### src/rtl/pipe_hazard_ctrl.sv
// Stall/flush sequencer for the 5-stage in-order pipeline (IF, ID, EX1, EX2, WB).
// Handles load-use stalls, multi-cycle EX1 holds and redirect flushes, and keeps saturating counters.
module pipe_hazard_ctrl #(
    parameter int REG_W        = 4,
    parameter int FLUSH_CYCLES = 1,
    parameter int CNT_W        = 16
) (
    input  logic             clk,
    input  logic             rst,
    input  logic             id_valid,
    input  logic [REG_W-1:0] id_rs1,
    input  logic [REG_W-1:0] id_rs2,
    input  logic             id_use_rs1,
    input  logic             id_use_rs2,
    input  logic             ex1_valid,
    input  logic             ex1_is_load,
    input  logic [REG_W-1:0] ex1_rd,
    input  logic             ex2_valid,
    input  logic             ex2_is_load,
    input  logic [REG_W-1:0] ex2_rd,
    input  logic             ex1_mc_start,
    input  logic [3:0]       ex1_mc_lat,
    input  logic             ex1_redirect,
    output logic             stall_if,
    output logic             stall_id,
    output logic             hold_ex1,
    output logic             bubble_ex1,
    output logic             bubble_ex2,
    output logic             flush_id,
    output logic             pc_redirect,
    output logic [CNT_W-1:0] stall_cycles,
    output logic [CNT_W-1:0] flush_events
);

    typedef enum logic [1:0] {RUN, MC_WAIT, FLUSH} state_e;

    localparam logic [3:0] FLUSH_INIT = (FLUSH_CYCLES > 0) ? 4'(FLUSH_CYCLES - 1) : 4'd0;

    state_e           state_q, state_d;
    logic [3:0]       cnt_q, cnt_d;
    logic [CNT_W-1:0] stall_cnt_q, flush_cnt_q;
    logic             hit_rs1, hit_rs2, ld_use, mc_go, eval_run, redir_acc;

    // Load results reach EX1 only via the WB register-file bypass, so loads in EX1 and EX2 both block.
    function automatic logic src_hit(input logic [REG_W-1:0] rs, input logic use_rs);
        return use_rs && (rs != '0) &&
               ((ex1_valid && ex1_is_load && (ex1_rd == rs)) ||
                (ex2_valid && ex2_is_load && (ex2_rd == rs)));
    endfunction

    assign hit_rs1 = src_hit(id_rs1, id_use_rs1);
    assign hit_rs2 = src_hit(id_rs2, id_use_rs2);
    assign ld_use  = id_valid && (hit_rs1 || hit_rs2);
    assign mc_go   = ex1_mc_start && (ex1_mc_lat >= 4'd2);

    always_comb begin
        state_d     = state_q;
        cnt_d       = cnt_q;
        eval_run    = 1'b0;
        redir_acc   = 1'b0;
        stall_if    = 1'b0;
        stall_id    = 1'b0;
        hold_ex1    = 1'b0;
        bubble_ex1  = 1'b0;
        bubble_ex2  = 1'b0;
        flush_id    = 1'b0;
        pc_redirect = 1'b0;

        case (state_q)
            RUN: begin
                if (mc_go) begin
                    {stall_if, stall_id, hold_ex1, bubble_ex2} = 4'b1111;
                    cnt_d   = ex1_mc_lat - 4'd2;
                    state_d = MC_WAIT;
                end else begin
                    eval_run = 1'b1;
                end
            end
            MC_WAIT: begin
                if (cnt_q != 4'd0) begin
                    {stall_if, stall_id, hold_ex1, bubble_ex2} = 4'b1111;
                    cnt_d = cnt_q - 4'd1;
                end else begin
                    state_d  = RUN;
                    eval_run = 1'b1;
                end
            end
            FLUSH: begin
                flush_id   = 1'b1;
                bubble_ex1 = 1'b1;
                if (cnt_q != 4'd0) cnt_d = cnt_q - 4'd1;
                else               state_d = RUN;
            end
            default: state_d = RUN;
        endcase

        // Redirect wins over load-use: the stalled ID instruction is on the wrong path anyway.
        if (eval_run) begin
            if (ex1_redirect) begin
                pc_redirect = 1'b1;
                flush_id    = 1'b1;
                bubble_ex1  = 1'b1;
                redir_acc   = 1'b1;
                if (FLUSH_CYCLES > 0) begin
                    cnt_d   = FLUSH_INIT;
                    state_d = FLUSH;
                end
            end else if (ld_use) begin
                stall_if   = 1'b1;
                stall_id   = 1'b1;
                bubble_ex1 = 1'b1;
            end
        end

        if (rst) begin
            stall_if    = 1'b0;
            stall_id    = 1'b0;
            hold_ex1    = 1'b0;
            pc_redirect = 1'b0;
            flush_id    = 1'b1;
            bubble_ex1  = 1'b1;
            bubble_ex2  = 1'b1;
        end
    end

    always_ff @(posedge clk) begin
        if (rst) begin
            state_q     <= RUN;
            cnt_q       <= 4'd0;
            stall_cnt_q <= '0;
            flush_cnt_q <= '0;
        end else begin
            state_q <= state_d;
            cnt_q   <= cnt_d;
            if (stall_if && (stall_cnt_q != '1)) stall_cnt_q <= stall_cnt_q + 1'b1;
            if (redir_acc && (flush_cnt_q != '1)) flush_cnt_q <= flush_cnt_q + 1'b1;
        end
    end

    assign stall_cycles = stall_cnt_q;
    assign flush_events = flush_cnt_q;

endmodule

### config.mk
export PLATFORM = asap7
export DESIGN_NAME = pipe_hazard_ctrl
export DESIGN_NICKNAME = d
export VERILOG_FILES = /design/src/rtl/pipe_hazard_ctrl.sv
export SDC_FILE = /design/constraint.sdc
export NUM_CORES = 1
export LEC_CHECK = 0
export BUFFER_PORTS_ARGS = -buffer_cell BUFx4_ASAP7_75t_R
export CAP_MARGIN = 25
export CORE_MARGIN = 1
export CORE_UTILIZATION = 60
export CORNER = TC
export DETAILED_ROUTE_END_ITERATION = 12
export HOLD_SLACK_MARGIN = 8.0
export PLACE_DENSITY = 0.87
export SLEW_MARGIN = 25
export SYNTH_ARGS = -nofsm -noshare
export SYNTH_HDL_FRONTEND = slang
export SYNTH_SLANG_ARGS = --single-unit
### constraint.sdc
# times in ps, capacitances in fF
create_clock -name clk -period 921 [get_ports clk]
set_input_delay 46.05 -clock clk [delete_from_list [all_inputs] [get_ports clk]]
set_output_delay 46.05 -clock clk [all_outputs]
set_load 10 [all_outputs]
======== After elaboration in Yosys (flattened, before gate mapping) ========
Cells that the tools add are included.
Widths: inputs -> output; s select.
word-level totals
  output and inout port bits .............. 39
  register bits after elaboration ......... 38
operators by class
  equality and inequality tests ........... 8
  $add $sub $neg .......................... 4
  order comparisons ....................... 1
  reduce and logical (&&, ||, !) cells .... 22
  multiplexer cells ....................... 33
operator list
  cell                   number
  $add 16x1->16 const B  2
  $ne 16x16->1 const B   2
  $mux 1                 21
  $eq 4x4->1             4
  $mux 4                 4
  $logic_and 1x1->1      14
  $reduce_bool 4->1      3
  $mux 2                 4
  $pmux 4 s2             1
  $ge 4x2->1 const B     1
  $pmux 1 s2             2
  $pmux 2 s2             1
  $sub 4x1->4 const B    1
  $sub 4x2->4 const B    1
  $logic_or 1x1->1       3
  $eq 2x1->1 const B     1
  $eq 2x2->1 const B     1
  $logic_not 2->1        1
  $reduce_or 2->1        1

======== Depth between registers and ports, before layout ========
Gate-level depths: netlist (run 1).
  depth in word-level cells ............... 11
  depth in mapped cells ................... 8
  mapped depth without buffers ............ 6

======== Worst setup path before layout (run 1) ========
No wires, ideal clock.
  path kind ............................... reg2out
  from .................................... reg cnt_q[0]
  to ...................................... out bubble_ex1
  arrival time ............................ 336.3 ps
  cell stages (with the launch flop) ...... 8
  slack ................................... 538.7 ps
  cell sequence ........................... DFFHQNx1 -> AND4x1 -> OA21x2 -> AND3x1 -> OR2x2 -> BUFx2 -> AO21x1 -> AO21x1
between the ends
  word-level cells in the longest chain between the ends .. 5
ends and longest elaborated chain
  what                      RTL line  RTL
  start: declaration        40        logic [3:0] cnt_q, cnt_d;
  start signal: assignment  134       cnt_q <= cnt_d;
  $reduce_bool 4->1         80        if (cnt_q != 4'd0) begin
  $mux 1                    80
  $pmux 1 s2                69        case (state_q)
  $mux 1                    98        if (eval_run) begin
  $mux 1                    115       if (rst) begin
  end: declaration          27        output logic bubble_ex1,
No other way between the ends.

======== Worst setup path in the final report (run 1) ========
Same ends and word-level chain as after synthesis.

==> results of run 1 <==
[metal layers]
metal,up-vias,share of wire,global-route usage
M1,1333,-,-
M3,205,0.48,0.1787
M5,0,0.022,0.02306
M6,0,0,0
M2,1739,0.37,0.2040
M7,-,0,0
M4,29,0.13,0.04545
[state kept, by name, summed over array words and instances, names as in the netlist]
name          count
cnt_q             4
flush_events     16
stall_cycles     16
state_q           2
[logic make-up after synthesis]
group | Yosys count
AOI/OAI and AO/OA | 62
and+or+nand+nor | 158
xor gates and xnor gates | 24
DFF | 38
buffers and inverters | 68
[layout by cell type (no fill, tap or decap), drive strengths merged, types with 11 or more instances in the layout]
master,n
AND2,12
AND3,21
AO21,16
BUF,76
DFFHQN,38
INV,46
NAND2,20
NAND3,11
NOR2,17
OA211,17
OR3,28
OR4,27
XNOR2,12
XOR2,12
[through the flow]
step           hold WS (ps)  utilization  cell area, µm²  instances
2_1_floorplan         58.44            -           42.37        350
3_3_place_gp          62.81       0.7286           49.40        456
4_1_cts               24.49       0.7480           50.71        464
6_report              24.37       0.7480           50.71        464
3_5_place_dp          63.06       0.7286           49.40        456
5_1_grt               23.68       0.7480           50.71        464
[worst max-delay path, stage by stage (launching register included)]
cell and delay [ps]:
DFFHQNx1 74, AND4x1 51, OA21x2 35, AND3x1 58, OR2x2 46, AO21x1 23
AO21x1 17, BUFx4 34
[power groups by stage]
stage	logic, W	registers, W	clock network, W
final	0.0000357	0.0000535	0.0000453
after global routing	0.0000369	0.0000537	0.0000468
after CTS	0.0000357	0.0000535	0.0000454
after detailed placement	0.0000356	0.0000557	0
after global placement	0.0000353	0.0000557	0
after floorplan	0.0000288	0.0000548	0
[layout make-up]
class | count | area (µm²)
Tap cell | 60 | 1.750
Clock inverter | 1 | 0.07290
Multi-Input combinational cell | 244 | 27.56
Clock buffer | 7 | 1.239
Sequential cell | 38 | 11.08
Timing Repair Buffer | 69 | 7.042
Fill cell | 332 | 17.09
Inverter | 45 | 1.968
[worst max-delay path by stage]
stage / start / endpoint / slack (ps) / cells after the start
CTS: cnt_q[0] / bubble_ex1 / 483 / 7
detailed placement: stall_cycles[0] / stall_cycles[6] / 518 / 6
global route: state_q[0] / stall_id / 466 / 5
global placement: stall_cycles[0] / stall_cycles[10] / 524 / 6
floorplan: cnt_q[0] / bubble_ex1 / 539 / 7
finish: cnt_q[0] / bubble_ex1 / 480 / 7
==> metrics.txt, run 1 <==
status=completed; hold path depth=3; Std-Cell Rows=30; Reg power frac=0.398; Final #Nets=434; largest family of logic cells by synthesized area=simple AND/OR/NAND/NOR gates; PostCTS Resize Cnt=0; Post-Route Skew=between 6 and 7 ps; combinational share of power=0.265; Reg2Reg Setup Slack=508 ps; Max Freq=2267 MHz; Netlist Area Pre-Place=roughly 42 µm²; CTS Buffer Depth=2; Initial Util=0.6249; Ports=70; xor and xnor area share after synthesis=0.09085; syn_area_per_cell=0.1211 µm²; Routed WL per cell=between 1.5 and 2 µm; yosys warns=1; vias in the first global route=between 3000 and 4000; Worst EP arrival=about 400 ps; Starting DRT DRC Count=112; Remaining DRCs=0; insertion delay to the later sink of the worst-skew pair=56 ps; Antenna Nets Post-Route=0; critical path class=reg2out; Num CTS Buffers=5; P_leak=approximately 50 nW; grt ovf=0; fraction of the cycle the final worst path needs=0.4790; area leader, netlist=DFFHQNx1; GPL Wtd Cong=~0.53; worst r2r dst=stall_cycles[5]; Reg-to-Reg Start=stall_cycles[0]; antenna cell count=0; cell count after synthesis=350; DR pass1 iterations=4; synthesis-stage register bit count=38; share of layout cells above drive strength 1=0.4010; Die X=about 10 µm; commonest register cell after synthesis=DFFHQNx1; Final Hold Viols=0; Pint=approximately 0.000094 W; most frequent cell after synthesis=INVx1; startpoint class of the critical path=flop; Via density=around 7.1; GRT Resource Usage Total=0.09239; critical path capture point type=output port; adder-cell share of the synthesized area=0; max-cap violation count=0; Hold Crit Endpoint=cnt_q[1]; Synth area leaders=DFFHQNx1, OR4x1, OR3x1, OA211x2, INVx1; DP Worst Slack=517.7 ps; largest net degree at the start of global routing=between 50 and 60; sw frac=0.3020; WL M4=107 µm; final wirelength=slightly above 800 µm; Synth top area share=0.2615; Layout area overhead=19.68%; post-synthesis sequential area ratio=0.2615; Period minus WS final=~440 ps; DIE AREA=roughly 110 µm²; Port Buf Inserts=69; Max Slew Vio Count=0; wire length on M2=297 µm; CTS tree=built; compound-gate portion of the synthesized area=0.1734; total vias in the final route=3306; clock network fraction of total power=0.337; core region area=67.80 µm²; htree depth=2; Worst EP required=about 870 ps; Post-synth top cells=INVx1, DFFHQNx1, OR3x1; Mapped Nets=between 300 and 400; root buffer cell=BUFx2; Setup WS post-layout=~480 ps; Setup Total Neg Slack=0 ps; Worst IR Drop VDD=around 0.0012 V; cts hold-fix bufs=0; # setup viols final=0; M3 routed WL=390 µm; Pwr Total=0.0001345 W; Distinct cells, synth=33; die height=between 10 and 15 µm; FF-to-FF path depth=6; Post-CTS Setup Bufs=0; worst min path class=in2reg; Clock Sinks=38; RSZ-0062 raised after global routing=false; sw power=slightly above 0.00004 W; CP max FO=11; HP Start=ex1_mc_lat[1]; Simple-Gate Fraction of Synth Area=0.3861; Slew HR=0.5691; DP HPWL=622.1 µm; Worst Max-Slew Pin Slew=137.9 ps; Worst-path clk slew=38 ps; ys async rst share=0; pwr/cell area=between 2000 and 3000 nW/µm²; wire length of the first global-routing pass=around 1400 µm
Note: power is estimated with default switching activity, not from simulation.
==> inputs of run 2 (changes only) <==
--- a/config.mk
+++ b/config.mk
@@ -5,14 +5,15 @@
 export SDC_FILE = /design/constraint.sdc
 export NUM_CORES = 1
 export LEC_CHECK = 0
+export ABC_AREA = 1
 export BUFFER_PORTS_ARGS = -buffer_cell BUFx4_ASAP7_75t_R
 export CAP_MARGIN = 25
 export CORE_MARGIN = 1
-export CORE_UTILIZATION = 60
+export CORE_UTILIZATION = 56
 export CORNER = TC
 export DETAILED_ROUTE_END_ITERATION = 12
 export HOLD_SLACK_MARGIN = 8.0
-export PLACE_DENSITY = 0.87
+export PLACE_DENSITY = 0.82
 export SLEW_MARGIN = 25
 export SYNTH_ARGS = -nofsm -noshare
 export SYNTH_HDL_FRONTEND = slang
==> constraint.sdc (replaced) <==
# times in ps, capacitances in fF
create_clock -name clk -period 460 [get_ports clk]
set_input_delay 23 -clock clk [delete_from_list [all_inputs] [get_ports clk]]
set_output_delay 23 -clock clk [all_outputs]
set_load 10 [all_outputs]
==> metrics.txt, run 2 <==
critical path capture point type=output port; fraction of the cycle the final worst path needs=0.8620; DP HPWL=approximately 580 µm; commonest register cell after synthesis=DFFHQNx1; pwr/cell area=between 4000 and 5000 nW/µm²; largest net degree at the start of global routing=25; Synth area leaders=DFFHQNx1, NAND2x1, AOI21x1, OAI21x1, XOR2x2; Netlist Area Pre-Place=41.85 µm²; max-cap violation count=0; syn_area_per_cell=about 0.12 µm²; final wirelength=a little over 700 µm; finished layout cell area=slightly above 50 µm²; WL M4=about 70 µm; most frequent cell after synthesis=INVx1; antenna cell count=0; HP Start=ex1_redirect; share of layout cells above drive strength 1=0.3636; Worst EP arrival=between 300 and 400 ps; crit-path leading delay family=simple AND/OR/NAND/NOR gates; CTS tree=built; worst min path class=in2reg; Routed WL per cell=approximately 1.5 µm; Reg-to-Reg Start=stall_cycles[0]; grt ovf=0; CP peak stage delay=about 74 ps; Setup Total Neg Slack=0 ps; Remaining DRCs=0; Final Hold Viols=0; Synth top area share=0.2648; # setup viols final=0; post-synthesis sequential area ratio=0.2648; slowest cell on the critical path=DFFHQNx1; final core occ=0.7058; Max Freq=2522 MHz; status=completed; worst path cell trace=NAND2x1, OR3x2, OR3x1, NAND2x1, NAND2x2, NAND2x1, NOR2x1, INVx1, AO21x1, BUFx4; Num CTS Buffers=5; Post-Route Skew=a little under 5 ps; yosys warns=1; Worst Max-Slew Pin Slew=between 100 and 150 ps; GPL Wtd Cong=between 0.5 and 0.6; WP buf/inv=2; Mapped Nets=~380; Distinct cells, synth=34; critical path startpoint=cnt_q[0]; Worst EP required=~440 ps; Port Buf Inserts=approximately 70; Fillers=between 300 and 400; htree depth=2; Clock Sinks=38; GRT Resource Usage Total=0.08288; root buffer cell=BUFx2; Post-synth top cells=INVx1, NAND2x1, DFFHQNx1; Final #Nets=450; critical path class=reg2out; Worst-path clk slew=between 30 and 40 ps; Cell Count, Final, Fillers Out=480; DR pass1 iterations=3; P_leak=46.87 nW; DIE AREA=113.3 µm²; Std-Cell Rows=31; vias in the first global route=roughly 3000; PostCTS Resize Cnt=0; startpoint class of the critical path=flop; Critical Path Most Common Cell=NAND2x1; wire length of the first global-routing pass=approximately 1200 µm; CP max FO=5; Starting DRT DRC Count=a little under 50; synthesis-stage register bit count=38; cell count after synthesis=around 350; core region area=just over 70 µm²; Initial Util=0.5823; total vias in the final route=just under 3000; insertion delay to the later sink of the worst-skew pair=53 ps; area post-placement=~50 µm²; Worst IR Drop VDD=about 0.0016 V; M3 routed WL=between 300 and 400 µm; Antenna Nets Post-Route=0; die height=about 11 µm; RSZ-0062 raised after global routing=false; most frequent cells in the layout=BUFx4, INVx1, NAND2x1; most common library cell in the layout ignoring fill and taps=BUFx4; CTS Buffer Depth=2; wire length on M2=approximately 270 µm; area occupied by multi-input gates=27.08 µm²; Die X=about 11 µm; cell total after placement=roughly 470; Slew HR=0.5441; ys async rst share=0; Pwr Total=roughly 0.00024 W; Period minus WS final=between 300 and 400 ps; Layout area overhead=21.22%; Ports=70; Reg area=11.08 µm²; Max Slew Vio Count=0; area leader, netlist=DFFHQNx1; Via density=approximately 6
==> run 2: cell count changes in the layout (fill, tap and decap cells not counted), moves of 8 or more <==
cell / previous run / this run
AOI21x1: 5 / 32
NAND2x1: 14 / 47
AO21x1: 16 / 8
OR4x1: 27 / 0
OR5x1: 8 / 0
OA211x2: 17 / 3
XOR2x2: 12 / 21
NOR2x1: 17 / 33
OAI21x1: 2 / 31
AND3x1: 21 / 9
OR3x1: 28 / 5
==> run 2: final cells by class <==
cell class	count	share of cell area
Inverter	59	0.05318
Clock buffer	6	0.009485
Timing Repair Buffer	75	0.1495
Sequential cell	38	0.2185
Multi-Input combinational cell	240	0.5338
Tap cell	62	0.03564
==> run 2: logic make-up (layout without fill, tap and decap cells) <==
| logic type | Yosys count | after routing | synth area share |
|---|---|---|---|
| simple gates | 125 | 125 | 0.2993 |
| compound gates | 83 | 83 | 0.2251 |
| buf+inv | 69 | 140 | 0.08815 |
| flops | 38 | 38 | 0.2648 |
| xor+xnor | 32 | 32 | 0.1226 |
==> run 2: through the flow <==
| stage | hold slack (ps) | setup WS (ps) |
|---|---|---|
| detailed placement | 53.61 | 71.84 |
| floorplan | 39.47 | 90.90 |
| CTS | 17.78 | 63.07 |
| finish | 19.30 | 63.47 |
| global placement | 52.55 | 78.27 |
| global route | 17.66 | 46.20 |
==> run 2: layer usage <==
| metal | global-route usage | share of wire | vias to the layer above |
|---|---|---|---|
| M1 | - | - | 1231 |
| M5 | 0.02851 | 0.048 | 0 |
| M6 | 0 | 0 | 0 |
| M7 | 0 | 0 | - |
| M2 | 0.1798 | 0.38 | 1557 |
| M3 | 0.1638 | 0.47 | 142 |
| M4 | 0.03173 | 0.097 | 39 |
==> run 2: what timing repair did <==
action	4_1_cts	5_1_grt
hold buffers	3	0
endpoints found under the hold margin	4	0
setup endpoints to repair	0	0
setup buffers	0	0
==> run 2: worst reg2reg max path: stages, from the launching register on <==
cell and delay (ps):
DFFHQNx1 84, NOR3x2 34, NAND3x2 29, NOR3x2 24, NAND2x2 26, NOR2x2 23
AND2x4 40, AOI21x1 79, NAND2x1 26, AOI21x1 16
==> run 2: path summary, 6_finish.rpt <==
check                     endpoint  slack [ps]  cells past startpoint
hold reg to reg    flush_events[3]          53                      1
hold / removal            cnt_q[3]          19                      4
setup / recovery        bubble_ex1          63                     10
setup reg to reg  stall_cycles[13]          64                      9
==> run 2: power by group <==
group	total [W]	switching (W)	internal [W]
Combinational	0.0000839	0.0000506	0.0000332
Clock	0.0000462	0.0000311	0.0000152
Sequential	0.000108	0.00000492	0.000103
Total	0.000238	0.0000866	0.000151
==> inputs of run 3 (changes only) <==
--- a/config.mk
+++ b/config.mk
@@ -5,7 +5,6 @@
 export SDC_FILE = /design/constraint.sdc
 export NUM_CORES = 1
 export LEC_CHECK = 0
-export ABC_AREA = 1
 export BUFFER_PORTS_ARGS = -buffer_cell BUFx4_ASAP7_75t_R
 export CAP_MARGIN = 25
 export CORE_MARGIN = 1
==> metrics.txt, run 3 (synthesis results as in run 1) <==
Worst EP arrival=slightly below 400 ps; CTS tree=built; Fillers=approximately 400; worst r2r dst=stall_cycles[5]; htree depth=2; antenna cell count=0; critical path class=reg2out; Std-Cell Rows=31; Worst-path clk slew=about 34 ps; critical path capture point type=output port; vias in the first global route=approximately 3100; worst path cell trace=AND4x1, OA21x2, AND3x1, OR2x2, AO21x1, AO21x1, BUFx4; DIE AREA=approximately 110 µm²; Via density=roughly 6.9; Num CTS Buffers=5; wire length on M2=300 µm; CTS Buffer Depth=2; Port Buf Inserts=69; cell total after placement=between 400 and 500; Setup WS post-layout=slightly below 50 ps; Antenna Nets Post-Route=0; Die X=10.70 µm; insertion delay to the later sink of the worst-skew pair=between 50 and 60 ps; GR Layer Usage M2=0.1915; GPL Wtd Cong=between 0.5 and 0.6; P_leak=slightly below 50 nW; total vias in the final route=3233; Initial Util=0.5859; core region area=72.32 µm²; max-cap violation count=0; GRT Resource Usage Total=0.08725; most common library cell in the layout ignoring fill and taps=BUFx4; hold path depth=4; GRT M3 Usage=0.1680; M4 GRT Util=0.04039; Layout area overhead=19.13%; Worst Max-Slew Pin Slew=roughly 130 ps; Max Slew Vio Count=0; crit-path leading delay family=simple AND/OR/NAND/NOR gates; Hold Crit Endpoint=cnt_q[3]; Setup Total Neg Slack=0 ps; Ports=70; PostCTS Resize Cnt=0; Worst EP required=between 400 and 500 ps; DR pass1 iterations=4; largest net degree at the start of global routing=between 50 and 60; wire length of the first global-routing pass=around 1300 µm; fraction of the cycle the final worst path needs=0.8939; share of layout cells above drive strength 1=0.4069; Pwr Total=about 0.00023 W; Reg2Reg Setup Slack=approximately 55 ps; CP max FO=11; # setup viols final=0; GR peak layer=M2; Cell Count, Final, Fillers Out=470; final wirelength=800 µm; M3 routed WL=~370 µm; worst min path class=in2reg; startpoint class of the critical path=flop; status=completed; Post-CTS Setup Bufs=0; Remaining DRCs=0; Worst IR Drop VDD=roughly 0.0015 V; Reg-to-Reg Start=stall_cycles[1]; Max Freq=approximately 2400 MHz; die height=10.70 µm; WL M4=103 µm; HP Start=ex1_mc_lat[2]; area occupied by multi-input gates=roughly 28 µm²; Starting DRT DRC Count=between 90 and 100; Final #Nets=438; most frequent cells in the layout=BUFx4, INVx1, DFFHQNx1; WP buf/inv=1; Post-Route Skew=a little under 6 ps; Routed WL per cell=1.702 µm; RSZ-0062 raised after global routing=false; Critical Path Most Common Cell=AO21x1; Reg area=between 10 and 15 µm²; Clock Sinks=38; DP HPWL=between 600 and 700 µm; Final Hold Viols=0; root buffer cell=BUFx2; FF-to-FF path depth=6; grt ovf=0; DP Worst Slack=slightly above 60 ps; Slew HR=0.5892; Period minus WS final=between 400 and 500 ps; cts hold-fix bufs=1; pwr/cell area=approximately 4700 nW/µm²; slowest cell on the critical path=DFFHQNx1; CP peak stage delay=~72 ps
-- run 3: worst max path at each step --
stage | cells after the start | from | slack (ps) | to
5_1_grt | 5 | state_q[0] | 30 | stall_if
6_report | 7 | cnt_q[0] | 49 | bubble_ex1
3_3_place_gp | 6 | stall_cycles[1] | 66 | stall_cycles[10]
3_5_place_dp | 6 | stall_cycles[1] | 61 | stall_cycles[5]
2_1_floorplan | 7 | stall_cycles[1] | 87 | stall_cycles[5]
4_1_cts | 7 | cnt_q[0] | 46 | bubble_ex1
-- run 3: power breakdown --
part,total (W),switching (W),internal [W]
clock,0.0000554,0.0000325,0.0000229
sequential,0.000106,0.00000427,0.000102
combinational,0.0000731,0.0000412,0.0000318
-- run 3: cell type report --
type                    count  share of cell area
multi-input cells         244              0.5459
flip-flops and latches     38              0.2195
repair buffers             73              0.1456
inverters                  45             0.03899
well taps                  62             0.03582
clock buffers               8             0.01415
-- run 3: metrics by stage --
step / hold slack (ps) / util / cell area (µm²)
2_1_floorplan: 40.06 / - / 42.37
3_3_place_gp: 62.43 / 0.6851 / 49.54
3_5_place_dp: 61.43 / 0.6851 / 49.54
4_1_cts: 8.660 / 0.6960 / 50.33
5_1_grt: 14.39 / 0.6980 / 50.48
6_report: 18.34 / 0.6980 / 50.48
-- run 3: metal layers --
layer	share of wire	up-vias
M2	0.38	1662
M4	0.13	28
M1	-	1342
M6	0	0
M3	0.47	201
M7	0	-
M5	0.028	0
-- run 3: worst register-to-register path: cells and delay by family, from the launching register on --
kind | cells | stage delay, ps
AO/OA/AOI/OAI | 1 | 64
flip-flops | 1 | 76
AND/OR/NAND/NOR | 5 | 250
